<file path="config.mk">
export PLATFORM = ihp-sg13g2
export DESIGN_NAME = line_stack_reader
export DESIGN_NICKNAME = d
export VERILOG_FILES = /design/src/rtl/it8951_pkg.sv /design/src/rtl/line_stack_reader_nibble_packer.sv /design/src/rtl/line_stack_reader.sv
export SDC_FILE = /design/constraint.sdc
export NUM_CORES = 1
export LEC_CHECK = 0
export BUFFER_PORTS_ARGS = -buffer_cell sg13g2_buf_2
export CAP_MARGIN = 20
export CORE_ASPECT_RATIO = 0.75
export CORE_MARGIN = 20
export CORE_UTILIZATION = 50
export DETAILED_ROUTE_END_ITERATION = 10
export PLACE_DENSITY = 0.75
export SLEW_MARGIN = 20
export SYNTH_ARGS = -nofsm -noshare
export SYNTH_HDL_FRONTEND = slang
export SYNTH_SLANG_ARGS = --single-unit
</file>
<file path="constraint.sdc">
create_clock -name clk -period 1.4 [get_ports clk]
set_clock_uncertainty 0.1 [all_clocks]
set_input_delay 0.21 -clock clk [delete_from_list [all_inputs] [get_ports clk]]
set_output_delay 0.21 -clock clk [all_outputs]
set_load 0.01 [all_outputs]
</file>
<file path="src/rtl/it8951_pkg.sv">
// Shared IT8951 pixel-path constants and the line reader FSM state type.
// LINE_STACK_READER_INVERT_EN selects white (4'hF) padding instead of black.
package it8951_pkg;

  localparam int PIX_W           = 4;
  localparam int WORD_W          = 16;
  localparam int PIXELS_PER_WORD = WORD_W / PIX_W;
  localparam int LINE_PIXELS_DEF = 800;

`ifdef LINE_STACK_READER_INVERT_EN
  localparam logic [PIX_W-1:0] PAD_NIB = '1;
`else
  localparam logic [PIX_W-1:0] PAD_NIB = '0;
`endif

  typedef enum logic [1:0] {
    RD_IDLE,
    RD_READ,
    RD_FLUSH,
    RD_DONE
  } rd_state_e;

endpackage

</file>
<file path="src/rtl/line_stack_reader_nibble_packer.sv">
// Packs pixels LSB-first into a word accumulator and hands full (or flushed,
// padded) words to a valid/ready output register.
module nibble_packer #(
  parameter int              PIX_W  = it8951_pkg::PIX_W,
  parameter int              WORD_W = it8951_pkg::WORD_W,
  parameter logic [PIX_W-1:0] PAD   = it8951_pkg::PAD_NIB,
  localparam int             NPW    = WORD_W / PIX_W,
  localparam int             NCW    = $clog2(NPW + 1)
) (
  input  logic              clk,
  input  logic              rst,
  input  logic              clr,
  input  logic              pack_en,
  input  logic [PIX_W-1:0]  pack_pix,
  input  logic              flush,
  input  logic              word_ready,
  output logic [WORD_W-1:0] word_data,
  output logic              word_valid,
  output logic [NCW-1:0]    nib_cnt,
  output logic              accept
);

  logic [WORD_W-1:0] acc_q, acc_d, out_q, out_d;
  logic [NCW-1:0]    nib_q, nib_d;
  logic              vld_q, vld_d;
  logic              move;

  // Event order within a cycle: accept, move, pack.
  always_comb begin
    accept = vld_q && word_ready;
    move   = (!vld_q || word_ready) &&
             ((nib_q == NCW'(NPW)) || (flush && (nib_q != '0)));
    acc_d  = acc_q;
    out_d  = out_q;
    nib_d  = nib_q;
    vld_d  = vld_q;
    if (accept) vld_d = 1'b0;
    if (move) begin
      out_d = acc_q;
      vld_d = 1'b1;
      acc_d = {NPW{PAD}};
      nib_d = '0;
    end
    if (pack_en) begin
      for (int i = 0; i < NPW; i++)
        if (nib_d == NCW'(i)) acc_d[i*PIX_W +: PIX_W] = pack_pix;
      nib_d = nib_d + NCW'(1);
    end
    if (clr) begin
      acc_d = {NPW{PAD}};
      nib_d = '0;
      vld_d = 1'b0;
    end
  end

  // Unwritten nibbles already hold PAD, so a flush needs no extra masking.
  always_ff @(posedge clk or posedge rst) begin
    if (rst) begin
      acc_q <= {NPW{PAD}};
      out_q <= '0;
      nib_q <= '0;
      vld_q <= 1'b0;
    end else begin
      acc_q <= acc_d;
      out_q <= out_d;
      nib_q <= nib_d;
      vld_q <= vld_d;
    end
  end

  assign word_data  = out_q;
  assign word_valid = vld_q;
  assign nib_cnt    = nib_q;

endmodule

</file>
<file path="src/rtl/line_stack_reader.sv">
// Drains one line of 4bpp pixels from the line stack and streams packed words.
// LINE_STACK_READER_INVERT_EN inverts each pixel before packing.
module line_stack_reader #(
  parameter int LINE_PIXELS = it8951_pkg::LINE_PIXELS_DEF,
  parameter int PIX_W       = it8951_pkg::PIX_W,
  parameter int WORD_W      = it8951_pkg::WORD_W,
  parameter int CNT_W       = 10
) (
  input  logic              clk,
  input  logic              rst,
  input  logic              start,
  input  logic              stack_empty,
  output logic              stack_ce,
  input  logic              stack_valid,
  input  logic [PIX_W-1:0]  stack_do,
  output logic [WORD_W-1:0] word_data,
  output logic              word_valid,
  input  logic              word_ready,
  output logic              busy,
  output logic              done,
  output logic              underrun,
  output logic [CNT_W-1:0]  word_cnt
);
  import it8951_pkg::*;

  localparam int              NPW = WORD_W / PIX_W;
  localparam int              NCW = $clog2(NPW + 1);
  localparam int              UW  = NCW + 2;
  localparam logic [CNT_W-1:0] LP = CNT_W'(LINE_PIXELS);

  rd_state_e        state_q, state_d;
  logic [CNT_W-1:0] pop_cnt_q, pop_cnt_d;
  logic [CNT_W-1:0] word_cnt_q, word_cnt_d;
  logic             inflight_q, inflight_d;
  logic             underrun_q, underrun_d;

  logic [NCW-1:0]   nib_cnt;
  logic             accept, clr, flush;
  logic [PIX_W-1:0] pix_in, pack_pix;
  logic [UW-1:0]    used;
  logic             room;

`ifdef LINE_STACK_READER_INVERT_EN
  assign pix_in = ~stack_do;
`else
  assign pix_in = stack_do;
`endif

  // A pop is only issued when the returning pixel is guaranteed a slot.
  assign used = (word_valid ? UW'(NPW) : UW'(0)) + UW'(nib_cnt) + UW'(inflight_q);
  assign room = used < UW'(2 * NPW);

  always_comb begin
    state_d    = state_q;
    pop_cnt_d  = pop_cnt_q;
    word_cnt_d = word_cnt_q;
    underrun_d = underrun_q;
    inflight_d = 1'b0;
    stack_ce   = 1'b0;
    clr        = 1'b0;
    flush      = (state_q == RD_FLUSH) && !inflight_q;
    pack_pix   = stack_valid ? pix_in : '0;
    if (inflight_q && !stack_valid) underrun_d = 1'b1;
    if (accept) word_cnt_d = word_cnt_q + CNT_W'(1);
    case (state_q)
      RD_IDLE: if (start) begin
        state_d    = RD_READ;
        pop_cnt_d  = '0;
        word_cnt_d = '0;
        underrun_d = 1'b0;
        clr        = 1'b1;
      end
      RD_READ: begin
        stack_ce = (pop_cnt_q < LP) && !stack_empty && room;
        if (stack_ce) begin
          pop_cnt_d  = pop_cnt_q + CNT_W'(1);
          inflight_d = 1'b1;
        end
        if (stack_empty && (pop_cnt_q < LP)) underrun_d = 1'b1;
        if ((pop_cnt_q == LP) || (stack_empty && !inflight_q)) state_d = RD_FLUSH;
      end
      // Leave as the last word is accepted so done follows it by one cycle.
      RD_FLUSH: if (!inflight_q && (nib_cnt == '0) && (!word_valid || accept))
        state_d = RD_DONE;
      RD_DONE: state_d = RD_IDLE;
      default: state_d = RD_IDLE;
    endcase
  end

  always_ff @(posedge clk or posedge rst) begin
    if (rst) begin
      state_q    <= RD_IDLE;
      pop_cnt_q  <= '0;
      word_cnt_q <= '0;
      inflight_q <= 1'b0;
      underrun_q <= 1'b0;
    end else begin
      state_q    <= state_d;
      pop_cnt_q  <= pop_cnt_d;
      word_cnt_q <= word_cnt_d;
      inflight_q <= inflight_d;
      underrun_q <= underrun_d;
    end
  end

  nibble_packer #(
    .PIX_W  (PIX_W),
    .WORD_W (WORD_W),
    .PAD    (PAD_NIB)
  ) u_pack (
    .clk        (clk),
    .rst        (rst),
    .clr        (clr),
    .pack_en    (inflight_q),
    .pack_pix   (pack_pix),
    .flush      (flush),
    .word_ready (word_ready),
    .word_data  (word_data),
    .word_valid (word_valid),
    .nib_cnt    (nib_cnt),
    .accept     (accept)
  );

  assign busy     = (state_q != RD_IDLE);
  assign done     = (state_q == RD_DONE);
  assign underrun = underrun_q;
  assign word_cnt = word_cnt_q;

endmodule

</file>
==> results of run 1 <==
report_power, final:
part | switching [uW] | internal (uW) | total (uW)
Sequential | 127 | 2660 | 2790
Clock | 479 | 867 | 1350
Combinational | 438 | 367 | 805
area by class of cell:
cell class | instances | area [um^2]
clock buffers | 17 | 391.9
flip-flops and latches | 60 | 2952
clock inverters | 4 | 21.77
inverters | 11 | 68.95
fillers | 528 | 4110
multi-input cells | 213 | 2250
repair buffers | 76 | 638.7
cell usage after synthesis, types with 4 or more instances:
cell,n
nor4_1,5
buf_2,4
xnor2_1,7
mux2_1,19
nor4_2,4
nand2_1,31
nand4_1,7
and2_1,20
dfrbpq_1,60
buf_8,4
o21ai_1,21
inv_1,9
nand3_1,19
xor2_1,8
nor2_1,22
nand2b_1,13
a21oi_1,9
nor3_1,6
per-layer routing:
metal   track usage [%]  part of all wire (%)  vias to the layer above
Metal5                0                     0                        -
Metal3            10.41                    48                       22
Metal1                -                     -                     1228
Metal2            13.58                    51                     1019
Metal4                0                   1.2                        0
logic make-up (layout without fill, tap and decap cells):
group                  after synthesis  in the layout  synth area share (%)
flip-flops                          60             60                 54.07
AO/OA/AOI/OAI                       34             34                 6.008
XOR/XNOR                            15             15                 4.005
buffers and inverters               23            108                 4.873
AND/OR/NAND/NOR                    145            145                 24.70
multiplexers                        19             19                 6.342
flip-flops by register name, summed over array words and instances (netlist names):
name	count
u_pack.word_valid	1
pop_cnt_q	10
word_cnt	10
inflight_q	1
u_pack.word_data	16
state_q	2
underrun	1
u_pack.nib_cnt	3
u_pack.acc_q	16
layout by cell type, fill, tap and decap left out, types with 4 or more instances in the layout:
master	synthesis	final
nand4_1	7	7
mux2_1	19	19
nand3_1	19	19
dfrbpq_2	0	7
buf_1	3	28
nor2_1	22	20
inv_1	9	12
nand2_1	31	30
dfrbpq_1	60	53
nor4_1	5	5
nand2_2	3	4
nand2b_1	13	13
a21oi_1	9	9
and2_1	20	20
nor4_2	4	4
o21ai_1	21	21
xor2_1	8	8
nor3_1	6	5
buf_2	4	48
xnor2_1	7	7
buf_8	4	16
worst reg2reg max path: cells and delay by family (launching register included):
family	cells	stage delay [ns]
AO/OA/AOI/OAI	1	0.04
buffers and inverters	2	0.24
flip-flops	1	0.19
multiplexers	1	0.19
AND/OR/NAND/NOR	3	0.39
repair_timing:
action	in CTS	in global routing
setup buffers	5	4
cloned	0	0
endpoints found under the setup margin	1	26
gates resized for setup	2	9
hold buffers	0	0
pin swaps	2	5
path summary, 6_finish.rpt:
check	startpoint	endpoint
worst max register to register	state_q[0]$_DFFE_PP0P_	pop_cnt_q[1]$_DFFE_PP0P_
max in group asynchronous	rst	u_pack.acc_q[12]$_DFF_PP0_
min in group clk	word_ready	word_cnt[0]$_DFF_PP0_
worst max-delay path	state_q[0]$_DFFE_PP0P_	stack_ce
worst min register to register	pop_cnt_q[9]$_DFFE_PP0P_	pop_cnt_q[9]$_DFFE_PP0P_
worst min-delay path	rst	u_pack.word_valid$_DFFE_PP0P_
metrics by stage:
step,util (%),total power [uW],setup TNS [ns]
after floorplan,-,3402,0
after global placement,55.86,3571,0
after detailed placement,55.86,3590,0
after CTS,60.21,4963,0
after global routing,60.61,5141,-0.03705
final,60.61,4938,0
==> flow_summary.toml, run 1 <==
[clocking]
clkTransAtPathRegs_ns = 0.03
cts_inserted_buffers = 17
clockBufferDepth = 2
numClockSinks = 60
worstSkewPairLatency_ns = 0.33
cts_tree = "done"
htreeDepth = 4
cts_root_buf = "buf_4"

[synthesis]
ys_types = 33
synth_nets = 306
ys_warn_count = 1
synth_top_area_share_pct = 54.07
synth_area_leaders = "dfrbpq_1 54%, mux2_1 6.3%, nand2_1 4.1%, o21ai_1 3.5%, and2_1 3.3%"
mappedNetlistArea_mm2 = 0.005436
syn_area_per_cell_um2 = 18.36
synth_cells = 296
synth-seq-area-share_pct = 54.07
ys_ff_latch = 60
synth_ff_type = "dfrbpq_1"
yosysTopAreaCell = "dfrbpq_1"

[drt]
ant_nets = 0
drc_errors = 0
via_per_inst = 5.955
vias = 2269
post_drt_wl_per_cell_um = 23.28
wl_metal2_um = 4505
drt_iter0_drc = 95
wl_metal3_um = 4252
dr.pass1.iters = 4
route.metal4.wl_um = 109
wirelength_um = 8868

[sta]
finalMaxSlewViolations = 0
worst_slew_pin_slew_ns = 0.3772
fmax_mhz = 732.9
final-setup-viol-count = 0
finalCritPeriodShare_pct = 97.47
slew_headroom_pct = 84.96
drv_fanout = 1
min_period_ns = 1.365
rsz0062_at_grt = "yes"
fin_hold_ws_ns = 0.03885
finalWorstSetupSlack_ns = 0.03547
hold_violations = 0

[die]
rows = 23
dieHeight_um = 130.3
design.die.area_mm2 = 0.02090
io_pins = 41
fp.dieW_um = 160.4
coreArea_mm2 = 0.01043
well_tap_count = 0
start_util_pct = 52.10

[placed_design]
placed_area_mm2 = 0.005828
dp_hpwl_um = 6695
globalplace.congestion = 0.4848
place_inst = 353
place_ws_ns = 0.09832
io_buffers = 40

[setup_path]
worstSetupEndpointType = "primary output"
r2r_cells = 7
worst-path-stages = 4
cp_data_required_time_ns = 1.09
critical_path.top_delay_family = "simple AND/OR/NAND/NOR gates"
cp-start-kind = "register"
worstPathMaxFanout = 3
cp.arrival_ns = 1.05
timing.reg2reg.setup_slack_ns = 0.11
critPathBufInv = 1
cpMaxStageDelayCell = "nor4_2"
worstSetupPathType = "register to primary output"
path_cells = "nor2b_2 > nand2_2 > nor4_2 > buf_2"
crit_path_max_incr_delay_ns = 0.21

[layout]
stdcell_area_mm2 = 0.006323
area_delta_synth_final_pct = 16.32
final_nets = 389
fin_cells = 381
n_antenna_cell = 0
post_route_cells_drive_above_1_share_pct = 23.88

[job]
cap_violations = 0

[global_routing]
grt_pass1_wl_um = 14190
grt_max_degree = 17
overflow = 0
first_global_vias = 2386
grtUsageTotal_pct = 5.914
antenna_found_initial = 0

[outcome]
violations = "max-fanout violations"
status = "finished with violations"

[min_path]
worstHoldPathType = "primary input to asynchronous set/reset pin"

[pwr]
powerDensity_mw_per_mm2 = 781.0
p_leak_uw = 0.2975
ir_worst_vdd_uv = 8006
(Power assumes the default switching activity.)
==> run 2, diff against run 1 <==
--- a/config.mk
+++ b/config.mk
@@ -9,9 +9,10 @@
 export CAP_MARGIN = 20
 export CORE_ASPECT_RATIO = 0.75
 export CORE_MARGIN = 20
-export CORE_UTILIZATION = 50
+export CORE_UTILIZATION = 53
+export CTS_BUF_LIST = sg13g2_buf_4
 export DETAILED_ROUTE_END_ITERATION = 10
-export PLACE_DENSITY = 0.75
+export PLACE_DENSITY = 0.79
 export SLEW_MARGIN = 20
 export SYNTH_ARGS = -nofsm -noshare
 export SYNTH_HDL_FRONTEND = slang
==> flow_summary.toml, run 2 (same netlist as run 1, synthesis figures left out) <==
[layout]
layout_common_cells = "56 x dfrbpq_1, 47 x buf_2, 31 x nand2_1"
final_nets = 386
fin_cells = 378
post_route_cells_drive_above_1_share_pct = 22.75
area_delta_synth_final_pct = 13.05
mostFrequentLayoutCell = "dfrbpq_1"
stdcell_area_mm2 = 0.006145
n_antenna_cell = 0

[setup_path]
worstSetupEndpointType = "register"
critPathBufInv = 1
cpMaxStageDelayCell = "nor4_2"
worstPathMaxFanout = 6
worstSetupPathType = "register to register"
path_cells = "buf_1 > nand2_1 > nor4_2 > nor4_2 > a21o_1 > a21oi_1"
cp-start-kind = "register"
cp.arrival_ns = 1.38
crit_path_max_incr_delay_ns = 0.28
path_common_cell = "nor4_2"
cp_data_required_time_ns = 1.45
critical_path.top_delay_family = "simple AND/OR/NAND/NOR gates"

[sta]
min_period_ns = 1.329
worst_slew_pin_slew_ns = 0.3478
hold_violations = 0
slew_headroom_pct = 86.13
finalMaxSlewViolations = 0
rsz0062_at_grt = "yes"
drv_fanout = 1
finalCritPeriodShare_pct = 94.95
final-setup-viol-count = 0
fmax_mhz = 752.3
finalWorstSetupSlack_ns = 0.07067

[global_routing]
first_global_vias = 2348
grt_pass1_wl_um = 14400
grt_max_degree = 17
antenna_found_initial = 0
grtUsageTotal_pct = 6.474
overflow = 0

[outcome]
status = "finished with violations"
violations = "max-fanout violations"

[drt]
vias = 2278
drt_iter0_drc = 110
via_per_inst = 6.026
top_layer_used = "Metal4"
drc_errors = 0
ant_nets = 0
route.metal4.wl_um = 45
wirelength_um = 9305
wl_metal3_um = 4572
post_drt_wl_per_cell_um = 24.62
wl_metal2_um = 4688
dr.pass1.iters = 4

[clocking]
clkTransAtPathRegs_ns = 0.04
clockBufferDepth = 2
worstSkewPairLatency_ns = 0.27
numClockSinks = 60
cts_tree = "done"
hold_buffers = 0
htreeDepth = 4
cts_root_buf = "buf_4"
cts_inserted_buffers = 17

[die]
fp.dieW_um = 156.9
io_pins = 41
start_util_pct = 56.04
dieHeight_um = 127.7
well_tap_count = 0
design.die.area_mm2 = 0.02004
coreArea_mm2 = 0.009700
rows = 22

[job]
cap_violations = 0

[placed_design]
io_buffers = 40
placed_area_mm2 = 0.005826
globalplace.congestion = 0.4897
dp_hpwl_um = 7085
place_ws_ns = 0.02442
place_inst = 354

[pwr]
p_leak_uw = 0.2520
finalPower_uw = 4429
powerDensity_mw_per_mm2 = 720.8
ir_worst_vdd_uv = 11340

[min_path]
worstHoldPathType = "primary input to register"
## run 2: power by group
group	internal [uW]	total [uW]	switching, uW
Clock	448	841	393
Combinational	354	794	440
Sequential	2650	2790	141
## run 2: stage by stage
| step | hold slack, ns | util (%) | setup TNS, ns |
|---|---|---|---|
| 6_report | 0.1020 | 63.36 | 0 |
| 5_1_grt | 0.08060 | 63.36 | -0.01483 |
| 4_1_cts | 0.09235 | 62.91 | 0 |
| 3_5_place_dp | 0.2013 | 60.06 | 0 |
| 3_3_place_gp | 0.1910 | 60.06 | 0 |
| 2_1_floorplan | 0.1773 | - | 0 |
## run 2: final cells by class
cell class                 instances  area (um^2)
multi-input combinational        213         2246
inverter                          11        68.95
fill                             499         3554
clock inverter                     4        21.77
timing repair buffer              73        615.1
clock buffer                      17        246.8
sequential                        60         2947
## run 2: timing repair
item                                   in CTS  in global routing
gates resized for setup                     0                 11
pin swaps                                   1                  3
setup buffers                               1                  2
endpoints found under the hold margin       0                  0
setup endpoints to repair                   1                 29
gates cloned                                0                  0
## run 2: worst paths after layout
kind                                                   from                         endpoint  slack [ns]  cells past startpoint
worst max-delay path            u_pack.nib_cnt[0]$_DFF_PP0_         pop_cnt_q[8]$_DFFE_PP0P_        0.07                      6
worst min-delay path                            stack_do[0]       u_pack.acc_q[12]$_DFF_PP0_        0.10                      4
worst max register to register  u_pack.nib_cnt[0]$_DFF_PP0_         pop_cnt_q[8]$_DFFE_PP0P_        0.07                      6
worst min register to register     pop_cnt_q[9]$_DFFE_PP0P_         pop_cnt_q[9]$_DFFE_PP0P_        0.21                      2
max in group asynchronous                               rst  u_pack.word_data[0]$_DFFE_PP0P_        0.71                      4
min in group asynchronous                               rst        u_pack.acc_q[7]$_DFF_PP0_        0.11                      2
## run 2: tightest hold or removal path, delay by kind of cell
family / cells / cell delay, ns
and+or+nand+nor: 2 / 0.12
AOI/OAI and AO/OA: 1 / 0.05
buffers and inverters: 1 / 0.07
## run 2: layer usage
layer	vias to the layer above	GRT usage, %
Metal4	0	0
Metal5	-	0
Metal2	1041	14.36
Metal1	1222	-
Metal3	15	11.79
==> run 3, diff against run 2 <==
==> constraint.sdc (replaced) <==
create_clock -name clk -period 1.17 [get_ports clk]
set_clock_uncertainty 0.1 [all_clocks]
set_input_delay 0.1755 -clock clk [delete_from_list [all_inputs] [get_ports clk]]
set_output_delay 0.1755 -clock clk [all_outputs]
set_load 0.01 [all_outputs]
==> flow_summary.toml, run 3 (same netlist as run 1, synthesis figures left out) <==
[global_routing]
grt_max_degree = 17
antenna_found_initial = 0
grt_pass1_wl_um = 16140
overflow = 0
grtUsageTotal_pct = 7.233
first_global_vias = 2588

[clocking]
clockBufferDepth = 2
hold_buffers = 0
numClockSinks = 60
cts_tree = "done"
cts_inserted_buffers = 17
htreeDepth = 4
clkTransAtPathRegs_ns = 0.04
worstSkewPairLatency_ns = 0.28
cts_root_buf = "buf_4"

[drt]
wl_metal3_um = 4994
vias = 2686
wirelength_um = 11480
dr.pass1.iters = 4
post_drt_wl_per_cell_um = 25.98
ant_nets = 0
wl_metal2_um = 5596
drt_iter0_drc = 129
route.metal4.wl_um = 886
via_per_inst = 6.077
drc_errors = 0

[die]
coreArea_mm2 = 0.009700
io_pins = 41
start_util_pct = 56.04
rows = 22
dieHeight_um = 127.7
design.die.area_mm2 = 0.02004
well_tap_count = 0
fp.dieW_um = 156.9

[layout]
area_delta_synth_final_pct = 28.87
final_nets = 439
post_route_cells_drive_above_1_share_pct = 31.00
fill_cells = 424
multi_input_area_mm2 = 0.002357
mostFrequentLayoutCell = "buf_2"
fin_cells = 442
fin_util_pct = 72.22
layout_common_cells = "59 x buf_2, 53 x dfrbpq_1, 50 x buf_1"
n_antenna_cell = 0
regArea_mm2 = 0.002952

[setup_path]
worstSetupEndpointType = "register"
cp_data_required_time_ns = 1.24
critical_path.top_delay_family = "buffers and inverters"
cp.arrival_ns = 1.49
crit_path_max_incr_delay_ns = 0.20
worst-path-stages = 9
cp-start-kind = "register"
worstPathMaxFanout = 4
r2r_cells = 9
cpMaxStageDelayCell = "dfrbpq_2"
worstSetupPathType = "register to register"
path_cells = "nor3_2 > nor2_2 > nor4_2 > buf_4 > buf_1 > buf_2 > buf_8 > mux2_1 > inv_1"
critPathBufInv = 5

[placed_design]
dp_hpwl_um = 7580
io_buffers = 40
place_inst = 376
globalplace.congestion = 0.4891

[sta]
fmax_mhz = 704.1
finalCritPeriodShare_pct = 121.4
hold_violations = 0
worst_slew_pin_slew_ns = 0.2473
drv_fanout = 1
min_period_ns = 1.420
fin_hold_ws_ns = 0.07146
rsz0062_at_grt = "yes"
slew_headroom_pct = 90.14
finalMaxSlewViolations = 0
final-setup-viol-count = 45
finalWorstSetupSlack_ns = -0.2503

[pwr]
p_leak_uw = 0.2205
ir_worst_vdd_uv = 16680
powerDensity_mw_per_mm2 = 848.7

[min_path]
worstHoldPathType = "primary input to asynchronous set/reset pin"

[outcome]
status = "finished with violations"
violations = "max-fanout violations, negative setup slack"

[job]
cap_violations = 0
[run 3: layout make-up]
class                           count  share of cell area (%)
Multi-Input combinational cell    213                   33.64
Inverter                           11                   1.062
Clock inverter                     15                   1.166
Clock buffer                       17                   3.522
Sequential cell                    60                   42.14
Timing Repair Buffer              126                   18.47
[run 3: worst register-to-register path, stage by stage (launching register included)]
cell	delay, ns
dfrbpq_2	0.20
nor3_2	0.14
nor2_2	0.09
nor4_2	0.19
buf_4	0.16
buf_1	0.07
buf_2	0.09
buf_8	0.08
mux2_1	0.16
inv_1	0.03
[run 3: where the power goes]
part,total [uW],switching [uW],internal (uW)
Sequential,3290,120,3170
Combinational,1560,758,803
Clock,1090,524,566
Total,5950,1400,4540
[run 3: what timing repair did]
action / 4_1_cts / 5_1_grt
resized for setup: 17 / 42
endpoints found under the hold margin: 0 / 0
gates cloned: 0 / 0
pin swaps: 6 / 30
endpoints found under the setup margin: 35 / 55
setup buffers: 15 / 21
[run 3: worst paths after layout]
| path | start | to | slack (ns) |
|---|---|---|---|
| max | pop_cnt_q[5]$_DFFE_PP0P_ | pop_cnt_q[0]$_DFFE_PP0P_ | -0.25 |
| min | rst | state_q[0]$_DFFE_PP0P_ | 0.07 |
| max reg2reg | pop_cnt_q[5]$_DFFE_PP0P_ | pop_cnt_q[0]$_DFFE_PP0P_ | -0.25 |
| min reg2reg | pop_cnt_q[9]$_DFFE_PP0P_ | pop_cnt_q[9]$_DFFE_PP0P_ | 0.20 |
| max in group asynchronous | rst | word_cnt[1]$_DFF_PP0_ | 0.57 |
| min in group clk | stack_do[0] | u_pack.acc_q[4]$_DFF_PP0_ | 0.07 |
[run 3: per-stage QoR]
stage | worst slack (ns) | power (uW) | cell area, um^2 | TNS [ns]
2_1_floorplan | -0.03267 | 4075 | 5440 | -0.04424
3_3_place_gp | 0.004668 | 4399 | 6073 | 0
3_5_place_dp | -0.05355 | 4441 | 6073 | -0.4775
4_1_cts | -0.1392 | 5613 | 6577 | -2.964
5_1_grt | -0.3269 | 6199 | 7005 | -8.441
6_report | -0.2503 | 5946 | 7005 | -5.511
[run 3: per-layer routing]
layer   track usage [%]  share of wire (%)  vias up
Metal2            17.32                 49     1217
Metal1                -                  -     1330
Metal5                0              0.052        -
Metal4          0.02334                7.7        2
Metal3            12.18                 43      137
